File: src/rtl/if_id_buffer.sv
// Fetch-to-decode instruction buffer: circular queue of DEPTH entries holding pc, inst and fetch trap flags.
// Latency: an entry accepted at edge N is presented on id_* after edge N; there is no bypass while the buffer is empty.
// Backpressure: if_ready drops when full (registered count only); a decode stall holds the head entry; flush kills all entries.
module if_id_buffer #(
    parameter int              XLEN     = 32,
    parameter int              DEPTH    = 2,
    parameter logic [XLEN-1:0] NOP_INST = 32'h0000_0013
) (
    input  logic                         clk,
    input  logic                         rst,
    input  logic                         if_valid,
    input  logic [XLEN-1:0]              if_pc,
    input  logic [XLEN-1:0]              if_inst,
    input  logic                         if_int_flag,
    input  logic                         if_exp_flag,
    input  logic                         if_inst_addr_misal,
    output logic                         if_ready,
    input  logic                         flush,
    input  logic                         id_stall,
    output logic                         id_valid,
    output logic [XLEN-1:0]              id_pc,
    output logic [XLEN-1:0]              id_inst,
    output logic                         id_int_flag,
    output logic                         id_exp_flag,
    output logic                         id_inst_addr_misal,
    output logic [$clog2(DEPTH):0]       occupancy
);

    localparam int AW = $clog2(DEPTH);
    localparam int CW = AW + 1;

    // One buffered fetch entry; flags stay bit-exact with their own pc/inst.
    typedef struct packed {
        logic [XLEN-1:0] pc;
        logic [XLEN-1:0] inst;
        logic            int_flag;
        logic            exp_flag;
        logic            inst_addr_misal;
    } entry_t;

    entry_t          mem_q   [DEPTH];
    entry_t          mem_d   [DEPTH];
    logic [AW-1:0]   wr_ptr_q, wr_ptr_d;
    logic [AW-1:0]   rd_ptr_q, rd_ptr_d;
    logic [CW-1:0]   count_q,  count_d;
    logic            push;
    logic            pop;
    entry_t          head;

    // Handshake terms come from registered count only, so fetch sees no input-to-output path.
    always_comb begin
        if_ready = (count_q != CW'(DEPTH));
        id_valid = (count_q != '0);
        push     = if_valid & if_ready & ~flush;
        pop      = id_valid & ~id_stall & ~flush;
    end

    // Next-state for storage, pointers and count; flush wins over everything and drops any same-cycle push.
    always_comb begin
        mem_d    = mem_q;
        wr_ptr_d = wr_ptr_q;
        rd_ptr_d = rd_ptr_q;
        count_d  = count_q;
        if (flush) begin
            wr_ptr_d = '0;
            rd_ptr_d = '0;
            count_d  = '0;
        end else begin
            if (push) begin
                mem_d[wr_ptr_q].pc              = if_pc;
                mem_d[wr_ptr_q].inst            = if_inst;
                mem_d[wr_ptr_q].int_flag        = if_int_flag;
                mem_d[wr_ptr_q].exp_flag        = if_exp_flag;
                mem_d[wr_ptr_q].inst_addr_misal = if_inst_addr_misal;
                wr_ptr_d = wr_ptr_q + AW'(1);
            end
            if (pop) begin
                rd_ptr_d = rd_ptr_q + AW'(1);
            end
            if (push && !pop) begin
                count_d = count_q + CW'(1);
            end else if (pop && !push) begin
                count_d = count_q - CW'(1);
            end
        end
    end

    // State registers; reset clears entries too so the head reads zero after reset.
    always_ff @(posedge clk or posedge rst) begin
        if (rst) begin
            wr_ptr_q <= '0;
            rd_ptr_q <= '0;
            count_q  <= '0;
            for (int i = 0; i < DEPTH; i++) begin
                mem_q[i] <= '0;
            end
        end else begin
            wr_ptr_q <= wr_ptr_d;
            rd_ptr_q <= rd_ptr_d;
            count_q  <= count_d;
            for (int i = 0; i < DEPTH; i++) begin
                mem_q[i] <= mem_d[i];
            end
        end
    end

    // Head presentation; an empty buffer shows a NOP with zero pc and flags, since stale entries are never cleared.
    always_comb begin
        head               = mem_q[rd_ptr_q];
        occupancy          = count_q;
        id_pc              = '0;
        id_inst            = NOP_INST;
        id_int_flag        = 1'b0;
        id_exp_flag        = 1'b0;
        id_inst_addr_misal = 1'b0;
        if (id_valid) begin
            id_pc              = head.pc;
            id_inst            = head.inst;
            id_int_flag        = head.int_flag;
            id_exp_flag        = head.exp_flag;
            id_inst_addr_misal = head.inst_addr_misal;
        end
    end

endmodule

File: config.mk
export PLATFORM = ihp-sg13g2
export DESIGN_NAME = if_id_buffer
export DESIGN_NICKNAME = d
export VERILOG_FILES = /design/src/rtl/if_id_buffer.sv
export SDC_FILE = /design/constraint.sdc
export NUM_CORES = 1
export LEC_CHECK = 0
export BUFFER_PORTS_ARGS = -buffer_cell sg13g2_buf_2
export CAP_MARGIN = 0
export CORE_MARGIN = 25
export CORE_UTILIZATION = 55
export CTS_CLUSTER_DIAMETER = 100
export DETAILED_ROUTE_END_ITERATION = 7
export HOLD_SLACK_MARGIN = 0.02
export PLACE_DENSITY = 0.82
export SLEW_MARGIN = 10
export SYNTH_ARGS = -nofsm -noshare
export SYNTH_HDL_FRONTEND = slang
export SYNTH_SLANG_ARGS = --single-unit
export TNS_END_PERCENT = 10
File: constraint.sdc
create_clock -name clk -period 3.6 [get_ports clk]
set_clock_uncertainty 0.05 [all_clocks]
set_input_delay 0.36 -clock clk [delete_from_list [all_inputs] [get_ports clk]]
set_output_delay 0.36 -clock clk [all_outputs]
set_load 0.005 [all_outputs]
Word-level counts from Yosys, hierarchy flattened:

Cells that the tools add are included.

* $add $sub $neg: 4
* magnitude comparators: 3
* equal/unequal tests: 1
* mux-type cells: 30
* bitwise operators: 8
* reductions and logical operators: 10

Operators with widths (number)
* bitwise mux 134 bit: 5
* demux 67 bit (select 1 bit): 5
* 2-to-1 mux 67 bit: 4
* 2-to-1 mux 32 bit: 2
* 2-to-1 mux 35 bit: 1
* 2-to-1 mux 1 bit: 8
* 2-to-1 mux 2 bit: 4
* nonzero test 2 bit: 3
* AND 1 bit: 4
* >= comparator 2 bit (second input constant): 2
* inverter 1 -> 2 bit: 2
* logical AND 1 bit: 3
* 2-to-1 mux 3 bit: 1
* nonzero test 3 bit: 1
* adder 1 bit (second input constant): 2
* adder 2 x 1 -> 2 bit (second input constant): 1
* logical NOT 1 bit: 2
* < comparator 2 x 1 -> 1 bit (second input constant): 1
* != test 2 bit (second input constant): 1
* inverter 1 bit: 2
* AND reduction 2 bit: 1
* subtractor 2 x 1 -> 2 bit (second input constant): 1

* register bits: 138
* input bits: 72
* output and inout bits: 71
* word-level logic and storage cells: 69

Longest topological paths before layout:

Gate-level depths: netlist of the first run.

* depth after elaboration: 10
* mapped depth: 8
* depth with buffers taken out: 4

Worst setup path before layout of the first run:

Ideal clock, no wire load.

* kind: input -> register
* start: input port if_valid
* end: register mem_q[101] (netlist name)
* setup time: 122 ps
* arrival: 1024 ps
* data required time: 3428 ps
* setup slack: 2404 ps
* stages on the path: 7
* buffers on the path: 4
* cells stage by stage: buf_8 > inv_2 > nor4_2 > buf_2 > buf_8 > buf_8 > mux2_1

* longest elaborated chain between the ends: 3

RTL lines
* start: declaration: line 11 `input logic if_valid,`
* AND 1 bit (2 in a row): line 54 `push = if_valid & if_ready & ~flush;`
* AND reduction 2 bit (no source line)
* end signal: indexed assignment: line 102 `mem_q[i] <= mem_d[i];`
* end: declaration: line 41 `entry_t mem_q [DEPTH];`

No other way between the ends.
A chain may end at the register's enable or synchronous reset.

Final worst setup path of the first run:

* start: register rd_ptr_q
* end: output port id_pc[0]

* longest elaborated chain between the ends: 5

RTL lines
* start: declaration: line 44 `logic [AW-1:0] rd_ptr_q, rd_ptr_d;`
* start signal: assignment: line 99 `rd_ptr_q <= rd_ptr_d;`
* inverter 1 -> 2 bit (not written as such): line 109 `head = mem_q[rd_ptr_q];`
* 2-to-1 mux 67 bit (not written as such) (3 in a row): line 109
* 2-to-1 mux 32 bit: line 116 `if (id_valid) begin`
* end: declaration: line 21 `output logic [XLEN-1:0] id_pc,`

No other way between the ends. The select of a mux whose other input is x is not followed.

==> results of run 1 <==
## cell usage in the layout (no fill, tap or decap), types with 2 or more instances in the layout
cell type and instances:
inv_1 14, nand2_1 68, buf_16 16, nand2b_1 70, mux2_1 135, o21ai_1 2
a21o_1 2, nand3b_1 3, nand3_1 4, a21oi_1 68, dfrbpq_1 138, buf_2 142
buf_8 33, buf_1 73
## logic make-up (layout without fill, tap and decap cells)
group	count (synthesis)	after routing	share of synthesized area, %
AOI/OAI and AO/OA	72	72	5.593
buffers and inverters	46	280	5.778
DFF	138	138	57.25
muxes	135	135	20.74
and+or+nand+nor	149	149	10.63
## how the worst max path moves through the flow
| stage | from | to | cells past startpoint |
|---|---|---|---|
| after global routing | rd_ptr_q | id_pc[0] | 8 |
| after floorplan | rst | mem_q[0] | 1 |
| final | rd_ptr_q | id_pc[0] | 8 |
| after global placement | flush | mem_q[36] | 7 |
| after detailed placement | if_valid | mem_q[103] | 7 |
| after CTS | rd_ptr_q | id_inst[15] | 8 |
## layout make-up
cell class,instances,share of cell area (%)
multi-input cells,356,30.02
inverters,6,0.2745
flip-flops and latches,138,46.49
repair buffers,215,12.50
clock buffers,49,10.34
clock inverters,10,0.3743
## worst register-to-register path, stage delays in order, from the launching register on
cell,delay (ns)
dfrbpq_1,0.26
nor2b_2,0.09
inv_4,0.04
nand4_1,0.37
buf_1,0.25
buf_1,0.21
buf_1,0.21
mux2_1,0.19
## cells in the mapped netlist (3+ instances only)
cell | number | area share, %
a21oi_1 | 68 | 5.2
buf_1 | 10 | 0.61
buf_16 | 4 | 1.5
buf_2 | 13 | 1.0
buf_4 | 4 | 0.49
buf_8 | 9 | 1.8
dfrbpq_1 | 138 | 57
inv_1 | 4 | 0.18
mux2_1 | 135 | 21
nand2_1 | 68 | 4.2
nand2b_1 | 70 | 5.4
nand3_1 | 4 | 0.31
nand3b_1 | 3 | 0.32
## stage by stage
stage               hold slack [ns]  cell area (µm²)  util (%)  worst slack, ns  power, mW
global placement             0.2583            12980     61.95            1.829      3.190
global route                0.08774            14540     69.38            1.215      5.268
CTS                         0.09113            14540     69.38            1.381      5.118
detailed placement           0.2602            12980     61.95            1.712      3.230
finish                       0.1117            14540     69.38            1.392      5.102
floorplan                    0.2491            11810         -           0.6263      3.027
## power by group through the flow
stage	Combinational (mW)	Sequential (mW)	Clock, mW
2_1_floorplan	0.381	2.65	0
3_3_place_gp	0.523	2.67	0
4_1_cts	0.556	2.67	1.89
6_report	0.549	2.67	1.88
5_1_grt	0.603	2.70	1.97
3_5_place_dp	0.548	2.68	0
## sequential cells by signal (all words and copies together), names as in the netlist
| register | cells |
|---|---|
| mem_q | 134 |
| occupancy | 2 |
| rd_ptr_q | 1 |
| wr_ptr_q | 1 |
## routing by layer
layer	part of all wire [%]	GRT usage [%]	wire [µm]
Metal5	0	0	0
Metal2	55	21.72	13670
Metal4	1.6	0.05694	390
Metal3	44	13.36	10840
==> flow_summary_export.csv, run 1 <==
group,metric,value,unit
worst_setup_path,end_kind,"primary output",
global_routing,grt_antenna_before_repair,0,
worst_setup_path,path_buf_inv,6,
pwr,peakVddDrop,3.643,mV
timing,drv_slew,0,
clock_network,numClockSinks,138,
yosys,synth_nets,612,
timing,min_period_over_period,61.33,%
worst_setup_path,path_common_cell,"buf_1",
worst_setup_path,r2r_cells,7,
worst_setup_path,critical_path_class,"reg -> out",
worst_setup_path,worstPathCellList,"buf_1 > buf_1 > buf_1 > buf_1 > buf_1 > nand2_1 > a21oi_1 > buf_2",
finish,drive_gt1_share,25.19,%
hold_path,worst_hold_path.endpoint,"occupancy[0]",
worst_setup_path,cp_top_family,"buffers and inverters",
pwr,leakagePower,526.7,nW
pwr,swShare,18.05,%
timing,drv_fanout,1,
timing,rsz0062_at_grt,"no",
yosys,ys_seq_area_share,57.25,%
hold_path,hold_depth,2,
worst_setup_path,cp_slowest_cell,"dfrbpq_1",
clock_network,cts_setup_buffers,0,
finish,nets,838,
clock_network,hold_buffers,0,
timing,period_minus_slack,2.208,ns
worst_setup_path,arrival,1.80,ns
worst_setup_path,r2r_start,"occupancy[0]",
run_status,outcome,"complete, but fails checks",
detailed_routing,drc,0,
hold_path,hold_path_class,"in -> reg",
run_status,violations,"fanout limit",
floorplanning,ios,143,
timing,finalHoldViolCount,0,
clock_network,cts-root-buf,"buf_8",
detailed_routing,first_pass_iters,4,
clock_network,clk_latency,0.36,ns
pwr,internal_power,4.181,mW
yosys,netlist_area,11810,µm²
finish,nFillCells,911,
clock_network,cts_tree,"built",
timing,setup-violations-final,0,
timing,tns,0,ns
hold_path,hp-start,"flush",
floorplanning,core-area,20960,µm²
clock_network,cts_max_level,5,
job,maxCapViolCount,0,
yosys,ys_ff_latch,138,
clock_network,ctsResizeCount,0,
floorplanning,fp.dieH,196.5,µm
global_routing,grt_use_total,8.558,%
floorplanning,start_util,56.34,%
finish,antenna_cells,0,
worst_setup_path,worstPathRequired,3.19,ns
floorplanning,rows,38,
detailed_routing,via_per_inst,6.109,
global_routing,grt_pass1_vias,5101,
detailed_routing,ant_nets,0,
pwr,p_per_area,350.9,nW/µm²
finish,area.growth.synth_to_final,23.16,%
floorplanning,tapCellCount,0,
pwr,pwr-share-seq,52.4,%
clock_network,cts_buffers,49,
place,dp.cells,715,
floorplanning,dieArea,38620,µm²
detailed_routing,drt_iter0_drc,258,
finish,multi_input_area,4365,µm²
yosys,synth_ff_type,"dfrbpq_1",
global_routing,grt_max_degree,17,
global_routing,grt_first_pass_wirelength,37640,µm
worst_setup_path,cp_slowest_stage_delay,0.25,ns
place,gp_congestion,0.5592,
finish,regArea,6760,µm²
detailed_routing,vias,4728,
worst_setup_path,path_max_fanout,8,
detailed_routing,wl_per_cell,32.16,µm
pwr,switching_power,0.9210,mW
timing,worst_slew_pin_slew,0.4172,ns
clock_network,clkSlewWorstSetupHoldPaths,0.03,ns
detailed_routing,drt_wl_total,24900,µm
worst_setup_path,rrSetupSlack,1.80,ns
yosys,ys_types,21,
pwr,clkPwrFrac,36.9,%
yosys,ys_warn_count,1,
place,dp_hpwl,18960,µm
finish,layout.cells.non_filler,774,
yosys,synth_cells,540,
worst_setup_path,regToRegEndpoint,"mem_q[54]",
place,port_buffers,142,
clock_network,clockBufferDepth,3,
timing,max_freq,0.4529,GHz
yosys,syn_avg_cell_area,21.87,µm²
timing,timing.max_slew.rel_slack,83.36,%
floorplanning,die_x,196.5,µm
global_routing,grt-ovfl-total,0,
pwr,combinationalPowerShare,10.8,%
worst_setup_path,cp-start-kind,"flip-flop",
Note: power is estimated with default switching activity, not from simulation.
==> run 2, diff against run 1 <==
clock period = 2.2 ns   (was 3.6 ns; I/O delays follow)
==> run 2 against run 1 <==
The flow still finishes with violations (fanout limit). Sequential share of layout area is 3.6 points lower. Sequential power is 64% higher. Register-to-register slack worse by 1.0 ns. Final area is 8.4% higher. Critical endpoint is now id_pc[11]. Power is 66% higher. Highest routed layer unchanged. Clock power is 65% higher. Final cell count is 10% higher. Utilization is 5.9 points higher. Clock-buffer cell count stayed put.
==> flow_summary_export.csv, run 2 (synthesis gave the netlist of run 1 again) <==
group,metric,value,unit
worst_setup_path,rrSetupSlack,0.76,ns
worst_setup_path,critical_path_class,"reg -> out",
run_status,outcome,"complete, but fails checks",
place,gp_congestion,0.5520,
timing,worst_slack,0.3449,ns
finish,layout_common_cells,"buf_2, dfrbpq_1, mux2_1",
timing,worst_slew_pin_slew,0.4070,ns
global_routing,grt_use_total,9.024,%
finish,largest_reg_flops,134,
pwr,peakVddDrop,30.02,mV
finish,fin_util,75.23,%
timing,drv_slew,0,
clock_network,cts_setup_buffers,0,
clock_network,hold_buffers,68,
floorplanning,start_util,56.34,%
place,dp_hpwl,18500,µm
timing,max_freq,0.5391,GHz
worst_setup_path,cp-start-kind,"flip-flop",
finish,regMostFlops,"mem_q",
global_routing,grt_pass1_vias,5458,
timing,rsz0062_at_grt,"no",
clock_network,cts_tree,"built",
clock_network,numClockSinks,138,
hold_path,hold_path_class,"in -> reg",
timing,tns,0,ns
finish,drive_gt1_share,24.41,%
pwr,p_per_area,536.8,nW/µm²
finish,area.growth.synth_to_final,33.54,%
detailed_routing,drt_wl_total,26000,µm
floorplanning,core-area,20960,µm²
finish,nets,916,
detailed_routing,vias,5074,
detailed_routing,drc,0,
finish,final_common_cell,"buf_2",
clock_network,ctsResizeCount,0,
place,port_buffers,142,
timing,min_period_over_period,84.32,%
floorplanning,fp.dieH,196.5,µm
job,maxCapViolCount,0,
clock_network,cts-root-buf,"buf_8",
worst_setup_path,worstPathRequired,1.93,ns
clock_network,clockBufferDepth,3,
global_routing,grt_antenna_before_repair,0,
clock_network,clk_latency,0.37,ns
pwr,leakagePower,485.3,nW
timing,timing.max_slew.rel_slack,83.77,%
floorplanning,die_x,196.5,µm
clock_network,clkSlewWorstSetupHoldPaths,0.03,ns
clock_network,cts_max_level,5,
worst_setup_path,arrival,1.59,ns
detailed_routing,first_pass_iters,4,
floorplanning,dieArea,38620,µm²
worst_setup_path,end_kind,"primary output",
floorplanning,rows,38,
clock_network,cts_buffers,49,
timing,setup-violations-final,0,
global_routing,grt_max_degree,17,
worst_setup_path,path_max_fanout,8,
detailed_routing,wl_per_cell,30.52,µm
floorplanning,ios,143,
run_status,violations,"fanout limit",
finish,antenna_cells,0,
detailed_routing,ant_nets,0,
detailed_routing,drt_iter0_drc,301,
timing,period_minus_slack,1.855,ns
detailed_routing,via_per_inst,5.955,
place,dp_slack,0.7191,ns
floorplanning,tapCellCount,0,
timing,drv_fanout,1,
global_routing,grt-ovfl-total,0,
timing,finalHoldViolCount,0,
global_routing,grt_first_pass_wirelength,39890,µm
pwr,p_total,8.465,mW
-- run 2: cell types whose count changed in the layout (fill, tap and decap cells not counted), sizes merged --
cell         before  now
dlygate4sd3       0   68
buf             264  274
-- run 2: per-layer routing --
layer   track usage (%)  wire, µm  vias up
Metal5                0         0        -
Metal4           0.1025       470        0
Metal3            13.46     10880      104
Metal2            23.66     14650     2400
Metal1                -         -     2570
-- run 2: final timing paths --
| check | cells after the start | startpoint | to |
|---|---|---|---|
| worst min-delay path | 3 | if_valid | wr_ptr_q |
| min in group asynchronous | 3 | rst | mem_q[55] |
| worst min register to register | 1 | mem_q[122] | mem_q[122] |
| worst max-delay path | 5 | occupancy[0] | id_pc[11] |
| worst max register to register | 6 | occupancy[1] | mem_q[18] |
| max in group asynchronous | 5 | rst | mem_q[45] |
-- run 2: area by class of cell --
cell class / instances / area (µm²)
fillers: 792 / 5191
multi-input cells: 356 / 4365
clock inverters: 10 / 54.43
flip-flops and latches: 138 / 6760
inverters: 6 / 41.73
repair buffers: 293 / 3043
clock buffers: 49 / 1504
-- run 2: per-stage QoR --
step	std cells	instance area, µm²	hold slack [ns]
3_5_place_dp	725	13100	0.2598
3_3_place_gp	725	13100	0.2583
6_report	852	15770	0.04438
5_1_grt	852	15770	0.02148
4_1_cts	852	15770	0.02136
2_1_floorplan	540	11810	0.2227
-- run 2: worst max-delay path, stage by stage (launching register included) --
cell	delay, ns
dfrbpq_1	0.23
nor2_1	0.35
buf_1	0.26
buf_1	0.21
a21oi_1	0.07
buf_2	0.09
-- run 2: report_power, final --
part	switching, mW	internal, mW	total (mW)
registers	0.218	4.15	4.37
logic	0.391	0.599	0.990
clock network	0.939	2.17	3.11
total	1.55	6.92	8.47
